## src/rtl/ex_pkg.sv

```systemverilog
// Shared definitions for the EX-stage multiply/divide unit.
// Op codes follow the RISC-V M-extension funct3 field; state encoding for the
// iterative FSM; helper producing the most-negative two's-complement value.
package ex_pkg;

  // funct3 op encoding
  localparam logic [2:0] MD_MUL    = 3'b000;
  localparam logic [2:0] MD_MULH   = 3'b001;
  localparam logic [2:0] MD_MULHSU = 3'b010;
  localparam logic [2:0] MD_MULHU  = 3'b011;
  localparam logic [2:0] MD_DIV    = 3'b100;
  localparam logic [2:0] MD_DIVU   = 3'b101;
  localparam logic [2:0] MD_REM    = 3'b110;
  localparam logic [2:0] MD_REMU   = 3'b111;

  typedef enum logic [1:0] {
    MD_IDLE = 2'd0,
    MD_CALC = 2'd1,
    MD_DONE = 2'd2
  } md_state_e;

  // Most-negative value for an xlen-bit operand, right-aligned in 64 bits.
  function automatic logic [63:0] md_most_neg(input int xlen);
    md_most_neg = 64'd1 << (xlen - 1);
  endfunction

endpackage

```

## src/rtl/ex_muldiv_iter.sv

```systemverilog
// Unsigned radix-2 shift engine: shift-add multiply or restoring divide.
// Latency: one step per cycle while step=1; XLEN steps give the full result.
// Backpressure: none; the controlling FSM decides when to load and step.
// Ports: load/ld_x/ld_y seed the engine (x = multiplier or dividend,
//   y = multiplicand or divisor); step advances one iteration in the mode
//   chosen by mode_div; prod_hi/prod_lo and quo/rem expose the result views.
module ex_muldiv_iter #(
  parameter int XLEN = 32
) (
  input  logic            clk,
  input  logic            rst,
  input  logic            load,
  input  logic            step,
  input  logic            mode_div,
  input  logic [XLEN-1:0] ld_x,
  input  logic [XLEN-1:0] ld_y,
  output logic [XLEN-1:0] prod_hi,
  output logic [XLEN-1:0] prod_lo,
  output logic [XLEN-1:0] quo,
  output logic [XLEN-1:0] rem
);

  // hi: product high half / partial remainder (one guard bit)
  // lo: product low half with multiplier bits / dividend bits turning into quotient
  logic [XLEN:0]   hi_q, hi_d;
  logic [XLEN-1:0] lo_q, lo_d;
  logic [XLEN-1:0] y_q, y_d;

  logic [XLEN:0] sum;
  logic [XLEN:0] shl;
  logic [XLEN:0] diff;

  always_comb begin
    hi_d = hi_q;
    lo_d = lo_q;
    y_d  = y_q;

    // Multiply: add multiplicand into the high half when the current
    // multiplier bit is set, then shift the whole pair right.
    sum  = hi_q + (lo_q[0] ? {1'b0, y_q} : '0);
    // Divide: bring the next dividend bit into the partial remainder.
    shl  = {hi_q[XLEN-1:0], lo_q[XLEN-1]};
    // Remainder stays below the divisor, so bit XLEN of the difference is a
    // reliable borrow/sign indicator.
    diff = shl - {1'b0, y_q};

    if (load) begin
      hi_d = '0;
      lo_d = ld_x;
      y_d  = ld_y;
    end else if (step) begin
      if (mode_div) begin
        if (!diff[XLEN]) begin
          hi_d = diff;
          lo_d = {lo_q[XLEN-2:0], 1'b1};
        end else begin
          hi_d = shl;
          lo_d = {lo_q[XLEN-2:0], 1'b0};
        end
      end else begin
        hi_d = {1'b0, sum[XLEN:1]};
        lo_d = {sum[0], lo_q[XLEN-1:1]};
      end
    end
  end

  always_ff @(posedge clk) begin
    if (rst) begin
      hi_q <= '0;
      lo_q <= '0;
      y_q  <= '0;
    end else begin
      hi_q <= hi_d;
      lo_q <= lo_d;
      y_q  <= y_d;
    end
  end

  assign prod_hi = hi_q[XLEN-1:0];
  assign prod_lo = lo_q;
  assign quo     = lo_q;
  assign rem     = hi_q[XLEN-1:0];

endmodule

```

## src/rtl/ex_muldiv.sv

```systemverilog
// Iterative RISC-V M-extension multiply/divide unit for the EX stage.
// Latency: start in cycle 0 -> done in cycle XLEN+1 (cycle 1 for div-by-zero/overflow).
// Backpressure: start accepted only in IDLE with kill=0; busy high while iterating.
// Ports: start/op/a/b request an op; kill flushes an in-flight op without done;
//   busy marks iteration; done pulses one cycle with result valid; result holds
//   the last completed value until the next completion.
module ex_muldiv
  import ex_pkg::*;
#(
  parameter int XLEN = 32
) (
  input  logic            clk,
  input  logic            rst,
  input  logic            start,
  input  logic [2:0]      op,
  input  logic [XLEN-1:0] a,
  input  logic [XLEN-1:0] b,
  input  logic            kill,
  output logic            busy,
  output logic            done,
  output logic [XLEN-1:0] result
);

  localparam int              CW       = (XLEN > 1) ? $clog2(XLEN) : 1;
  localparam logic [XLEN-1:0] MOST_NEG = XLEN'(md_most_neg(XLEN));

  md_state_e       state_q, state_d;
  logic [CW-1:0]   cnt_q, cnt_d;
  logic [2:0]      op_q, op_d;
  logic            neg_q, neg_d;
  logic            spc_q, spc_d;
  logic [XLEN-1:0] spc_val_q, spc_val_d;
  logic [XLEN-1:0] result_q, result_d;

  // Operand conditioning (on the live inputs, used only on accept)
  logic            a_sgn, b_sgn;
  logic [XLEN-1:0] a_mag, b_mag;
  logic            neg_in;
  logic            div0, ovf, special;
  logic [XLEN-1:0] spc_val;
  logic            accept;

  // Engine interface
  logic            eng_load, eng_step;
  logic [XLEN-1:0] eng_hi, eng_lo, eng_quo, eng_rem;

  // Result formation
  logic [2*XLEN-1:0] prod, prod_s;
  logic [XLEN-1:0]   quo_s, rem_s, calc_val, done_val;

  always_comb begin
    a_sgn   = 1'b0;
    b_sgn   = 1'b0;
    a_mag   = a;
    b_mag   = b;
    neg_in  = 1'b0;
    div0    = 1'b0;
    ovf     = 1'b0;
    special = 1'b0;
    spc_val = '0;

    a_sgn  = ((op == MD_MULH) || (op == MD_MULHSU) || (op == MD_DIV) || (op == MD_REM))
             && a[XLEN-1];
    b_sgn  = ((op == MD_MULH) || (op == MD_DIV) || (op == MD_REM)) && b[XLEN-1];
    a_mag  = a_sgn ? -a : a;
    b_mag  = b_sgn ? -b : b;
    // Remainder takes the dividend's sign; products and quotients the xor.
    // MUL needs no sign fix: the low half is identical signed or unsigned.
    neg_in = (op == MD_REM) ? a_sgn : (a_sgn ^ b_sgn);

    div0    = op[2] && (b == '0);
    ovf     = ((op == MD_DIV) || (op == MD_REM)) && (a == MOST_NEG) && (b == '1);
    special = div0 || ovf;
    // op[1] separates REM/REMU from DIV/DIVU
    if (div0) begin
      spc_val = op[1] ? a : '1;
    end else if (ovf) begin
      spc_val = op[1] ? '0 : a;
    end
  end

  assign accept = (state_q == MD_IDLE) && start && !kill;

  ex_muldiv_iter #(
    .XLEN(XLEN)
  ) u_iter (
    .clk     (clk),
    .rst     (rst),
    .load    (eng_load),
    .step    (eng_step),
    .mode_div(op_q[2]),
    .ld_x    (a_mag),
    .ld_y    (b_mag),
    .prod_hi (eng_hi),
    .prod_lo (eng_lo),
    .quo     (eng_quo),
    .rem     (eng_rem)
  );

  // Sign fix-up on the finished magnitudes; valid while in DONE.
  always_comb begin
    prod     = {eng_hi, eng_lo};
    prod_s   = neg_q ? -prod : prod;
    quo_s    = neg_q ? -eng_quo : eng_quo;
    rem_s    = neg_q ? -eng_rem : eng_rem;
    calc_val = rem_s;
    case (op_q)
      MD_MUL:                       calc_val = prod_s[XLEN-1:0];
      MD_MULH, MD_MULHSU, MD_MULHU: calc_val = prod_s[2*XLEN-1:XLEN];
      MD_DIV, MD_DIVU:              calc_val = quo_s;
      default:                      calc_val = rem_s;
    endcase
    done_val = spc_q ? spc_val_q : calc_val;
  end

  always_comb begin
    state_d   = state_q;
    cnt_d     = cnt_q;
    op_d      = op_q;
    neg_d     = neg_q;
    spc_d     = spc_q;
    spc_val_d = spc_val_q;
    result_d  = result_q;
    eng_load  = 1'b0;
    eng_step  = 1'b0;

    case (state_q)
      MD_IDLE: begin
        if (accept) begin
          op_d      = op;
          neg_d     = neg_in;
          spc_d     = special;
          spc_val_d = spc_val;
          if (special) begin
            state_d = MD_DONE;
          end else begin
            eng_load = 1'b1;
            cnt_d    = CW'(XLEN - 1);
            state_d  = MD_CALC;
          end
        end
      end
      MD_CALC: begin
        if (kill) begin
          state_d = MD_IDLE;
        end else begin
          eng_step = 1'b1;
          cnt_d    = cnt_q - 1'b1;
          if (cnt_q == '0) begin
            state_d = MD_DONE;
          end
        end
      end
      MD_DONE: begin
        state_d = MD_IDLE;
        // A kill here discards the op, so the held result is left alone.
        if (!kill) begin
          result_d = done_val;
        end
      end
      default: state_d = MD_IDLE;
    endcase
  end

  always_ff @(posedge clk) begin
    if (rst) begin
      state_q   <= MD_IDLE;
      cnt_q     <= '0;
      op_q      <= MD_MUL;
      neg_q     <= 1'b0;
      spc_q     <= 1'b0;
      spc_val_q <= '0;
      result_q  <= '0;
    end else begin
      state_q   <= state_d;
      cnt_q     <= cnt_d;
      op_q      <= op_d;
      neg_q     <= neg_d;
      spc_q     <= spc_d;
      spc_val_q <= spc_val_d;
      result_q  <= result_d;
    end
  end

  assign busy   = (state_q == MD_CALC);
  assign done   = (state_q == MD_DONE) && !kill;
  assign result = done ? done_val : result_q;

endmodule
```

## config.mk

```make
export PLATFORM = asap7
export DESIGN_NAME = ex_muldiv
export DESIGN_NICKNAME = d
export VERILOG_FILES = /design/src/rtl/ex_pkg.sv /design/src/rtl/ex_muldiv_iter.sv /design/src/rtl/ex_muldiv.sv
export SDC_FILE = /design/constraint.sdc
export NUM_CORES = 1
export LEC_CHECK = 0
export BUFFER_PORTS_ARGS = -buffer_cell BUFx4_ASAP7_75t_R
export CORE_MARGIN = 3
export CORE_UTILIZATION = 55
export CORNER = WC
export CTS_BUF_LIST = BUFx8_ASAP7_75t_R
export DETAILED_ROUTE_END_ITERATION = 10
export HOLD_SLACK_MARGIN = 15.0
export PLACE_DENSITY = 0.83
export SLEW_MARGIN = 20
export SYNTH_ARGS = -nofsm -noshare
export SYNTH_HDL_FRONTEND = slang
export SYNTH_SLANG_ARGS = --single-unit
```

## constraint.sdc

```tcl
# times in ps, capacitances in fF
create_clock -name clk -period 2530 [get_ports clk]
set_input_delay 759 -clock clk [delete_from_list [all_inputs] [get_ports clk]]
set_output_delay 759 -clock clk [all_outputs]
set_load 1 [all_outputs]
```

**After elaboration in Yosys (flattened, before gate mapping)**

Cells that the tools add are included.

- $add $sub $neg: 8
- Multiply operators: 0
- Divide/modulo/power cells: 0
- Order comparisons: 0
- Equal/unequal tests: 17
- Shift operators: 0
- Muxes and demuxes: 34
- Bitwise logic cells: 2
- Reduce and logical (&&, ||, !) cells: 29

Operators by type and width:

| cell | number |
|---|---|
| 32-bit 2-to-1 mux | 14 |
| 32-bit negation | 4 |
| 32-bit case mux with 3 select lines | 1 |
| 33-bit 2-to-1 mux | 2 |
| 32-bit == test (second input constant) | 2 |
| 64-bit 2-to-1 mux | 1 |
| 64-bit negation | 1 |
| 33-bit adder | 1 |
| 33-bit by 32-bit subtractor with 33-bit output | 1 |
| 32-bit logical NOT | 1 |
| 5-bit 2-to-1 mux | 3 |
| 3-bit == test (second input constant) | 4 |
| 5-bit case mux with 2 select lines | 1 |
| 3-bit by 2-bit == test with 1-bit output (second input constant) | 3 |
| 1-bit logical AND | 8 |
| 2-bit 2-to-1 mux | 4 |
| 1-bit logical OR | 7 |
| 1-bit 2-to-1 mux | 7 |
| 3-bit by 1-bit == test with 1-bit output (second input constant) | 2 |
| 2-bit != test (second input constant) | 3 |
| 2-bit AND reduction | 3 |
| 5-bit logical NOT | 1 |
| 5-bit by 1-bit subtractor with 5-bit output (second input constant) | 1 |
| 2-bit case mux with 2 select lines | 1 |
| 12 further kinds | 14 |

- Flip-flop bits (word level): 173
- Bits in latches: 0
- Memory bits (writable): 0
- ROM bits: 0
- Output and inout bits: 34
- Logic and storage cells: 100
- Memories: 0

**Logic depth before layout (Yosys ltp)**

- Depth in word-level cells: 9
- Gate-level depth with buffers: 17
- Depth with buffers taken out: 12

**By module**

A second synthesis with hierarchy kept.

- Cell total of the unflattened synthesis: 2906
- Area total of the unflattened synthesis: 331.476 µm²

Modules (own cells, without submodules):

| module | times used | cells each | area an instance (µm²) | seq. area each (µm²) |
|---|---|---|---|---|
| ex_muldiv_iter | 1 | 1527 | 172.744 | 28.285 |
| ex_muldiv | 1 | 1379 | 158.732 | 22.162 |

**Least setup slack after synthesis**

No wires, ideal clock.

- Path kind: input-to-output
- Start point: in kill
- End point: out result[26]
- Data arrival time: 1031.1 ps
- Path slack: 739.9 ps
- Stages: 7
- Buffers on the path: 0
- Cells stage by stage: OR3x1 > INVx1 > AND2x2 > OA211x2 > OAI21x1 > OR3x1 > AND3x1

- Longest elaborated chain between the ends: 3

Ends and longest elaborated chain:

| what | line | text |
|---|---|---|
| from (decl) | ex_muldiv.sv:18 | `input logic kill,` |
| 1-bit logical NOT | ex_muldiv.sv:186 | `assign done = (state_q == MD_DONE) && !kill;` |
| 1-bit logical AND | ex_muldiv.sv:186 |  |
| 32-bit 2-to-1 mux | ex_muldiv.sv:187 | `assign result = done ? done_val : result_q;` |
| to (decl) | ex_muldiv.sv:21 | `output logic [XLEN-1:0] result` |

Every way passes these cells.

**Final worst setup path**

- Start point: in kill
- End point: out result[27]

The elaborated chain is that of the path after synthesis.

==> results.md <==
* Outcome: finished, final reports clean
* Least-Margin Pin Slew at 268.0 ps
* Fin. max-slew vios at 0
* DR pass1 iterations at 4
* Placed cells at 2,356
* Post-synth ARST share at 0
* Post-CTS Setup Inserts at 0
* Hold path depth at 1
* GR Util All Layers at 0.1064
* Prevailing post-synth register cell: DFFHQNx1
* Rel. slew slack at 0.1624
* Overflow after GRT at 0
* FILL cells at about 2,400
* Hold_buf cts at 0
* Sequential power share at 0.357
* DP Area at around 270 µm²
* Mapped Nets at 2,384
* YS warnings at 1
* Largest area contributor in the netlist: DFFHQNx1
* Synth top cells by count: BUFx2, XNOR2x2, AND2x2, AO21x1, DFFHQNx1
* Io pins at approximately 110
* Clock sink total at ~170
* Worst skew pair latency at 104 ps
* Initial drt markers at 781
* PwrDens at between 700 and 800 nW/µm²
* Distinct cells, synth at 44
* Worst VDD drop at 0.0003637 V
* Total wire length at 7334 µm
* Final Hold Fails at 0
* Share of post-route cells with drive strength above 1 at 0.4417
* Area Growth Syn to Fin at 2.085%
* RR Endpoint: u_iter.hi_q[6]$_SDFFE_PP0P_
* Synth top area share at 0.1849
* Per-cell routed wire length at 3.066 µm
* Highest clock rate at 0.4946 GHz
* Post-DP HPWL at 5599 µm
* Max FO, Critical Path at 20
* Largest net degree at the start of global routing at 85
* DIE WIDTH at 28.27 µm
* DR vias at 22,263
* Clk root buf: BUFx8
* Post-Syn Instances at 2,311
* RSZ-0062 raised after global routing: no
* Fin cells at 2,392
* Number of global-route vias before repair at 18,923
* Reg-to-reg setup timing slack at about 1600 ps
* CP Launch Type: primary input
* Final min period at approximately 2000 ps
* PostCTS Resize Cnt at 0
* # diodes at 0
* CP Class: in2out
* MaxCap Viol Count at 0
* Total Neg Setup Slack at 0 ps
* Area of the core at 485.4 µm²
* Sequential share of the synthesized area at 0.1849
* Logic pwr share at 0.416
* Top-count cell post-synth: BUFx2
* # rows at a little over 80
* DIE AREA at approximately 800 µm²
* Worst hold path endpoint: result_q[7]$_SDFFE_PP0P_
* Data arrival, critical path at between 1000 and 1500 ps
* Finished layout cell area at 278.5 µm²
* Port Buffers at about 100
* Post-Syn Area at 272.8 µm²
* Total CTS buffers at 17
* Clock share of power at 0.228
* Average instance area after synthesis at 0.1180 µm²
* Worst r2r path cells at 11
* Worst-path clk slew at 30 ps
* Global-route wire length before repair at 10,790 µm
* Routability-driven placement congestion ratio at 0.6206
* Worst R2R Start: u_iter.hi_q[14]$_SDFFE_PP0P_
* Die Y at 28.27 µm
* Routed vias/inst at 9.307
* Worst Setup End Kind: output port
* Power Internal at 0.1361 mW
* FF+latch count, synth at 173
* Final setup violation count at 0
* Initial Utilization at 0.5620
* Hold Crit Start: result_q[7]$_SDFFE_PP0P_
* Detailed-route DRC error count at 0
* Post-layout net count at around 2,300
* Final core utilization at 0.5738
* Worst EP required at 1771 ps
* Fin crit share at 0.7992
* Leakage at 3792 nW
* Switch share at 0.3450
* Hold WC Path Type: reg2reg
* H-tree depth at 4
* Fin Clk Skew at 9.830 ps
* Antenna Nets Post-Route at 0
* Switching power at between 0.07 and 0.08 mW
* Area contributors post-synth: DFFHQNx1, XNOR2x2, BUFx2, AND2x2, AO21x1
* CTS tree: built
* Clock Tree Buf Depth at 2
-- critical path: stages --
cell and delay, ps:
BUFx4 38, OR3x1 90, INVx2 74, BUFx2 110, OAI21x1 42, AO21x1 39, OA211x2 54, BUFx4 43
-- worst max path at each step --
stage	startpoint	cells past startpoint	slack, ps	to
3_3_place_gp	kill	8	527	result[27]
3_5_place_dp	kill	8	521	result[27]
5_1_grt	kill	8	500	result[27]
2_1_floorplan	kill	7	740	result[26]
6_report	kill	8	508	result[27]
4_1_cts	kill	8	521	result[27]
-- final cells by class --
cell class / count / area (µm²) / share of cell area
Multi-Input combinational cell: 1750 / 198.1 / 0.7112
Sequential cell: 173 / 50.53 / 0.1815
Timing Repair Buffer: 131 / 13.28 / 0.04769
Inverter: 144 / 6.386 / 0.02293
Tap cell: 162 / 4.724 / 0.01696
Clock buffer: 18 / 3.149 / 0.01131
Clock inverter: 14 / 2.362 / 0.008481
-- sequential cells by signal, indices dropped and copies added (netlist names) --
register / count
u_iter.y_q: 32
op_q: 3
spc_q: 1
state_q: 2
neg_q: 1
spc_val_q: 32
u_iter.prod_lo: 32
u_iter.hi_q: 33
cnt_q: 5
result_q: 32
-- routing by layer --
metal / GRT usage / vias to the layer above / wire, µm
M1: - / 7908 / -
M2: 0.2416 / 12098 / 2475
M3: 0.2099 / 2029 / 3500
M4: 0.04313 / 224 / 1149
M5: 0.02210 / 4 / 205
M6: 0 / 0 / 3
M7: 0 / - / 0
-- metrics by stage --
step	worst slack, ps	total power [mW]	hold WS, ps
2_1_floorplan	739.9	0.1542	87.23
3_3_place_gp	526.9	0.1641	89.81
3_5_place_dp	520.8	0.1650	91.10
4_1_cts	520.5	0.2115	91.97
5_1_grt	500.2	0.2181	95.09
6_report	508.1	0.2136	92.43
-- kinds of logic after synthesis --
family	Yosys count	share of synthesized area
buffers and inverters	388	0.08909
adders and majority gates	36	0.01785
xor gates and xnor gates	281	0.1652
DFF	173	0.1849
AOI/OAI and AO/OA	690	0.2953
and+or+nand+nor	743	0.2477
-- cells in the final DEF, fill, tap and decap left out, types with 36 or more instances in the layout --
master and instances:
AND3x1 93, OAI21x1 36, AO221x1 73, AND4x1 47
OR2x2 63, AOI21x1 42, OR3x1 65, INVx1 142
OA211x2 126, BUFx4 104, AO21x1 189, NAND2x1 153
OA21x2 98, AND2x2 189, NOR2x1 80, XNOR2x2 227
DFFHQNx1 170, XOR2x2 54
-- power by group through the flow --
stage          Sequential (mW)  Combinational (mW)  Clock, mW
6_report                0.0762              0.0889     0.0486
2_1_floorplan           0.0732              0.0811          0
3_3_place_gp            0.0780              0.0861          0
5_1_grt                 0.0763              0.0914     0.0504
3_5_place_dp            0.0781              0.0869          0
4_1_cts                 0.0759              0.0871     0.0486
No activity file was read; power rests on OpenSTA's default activity.
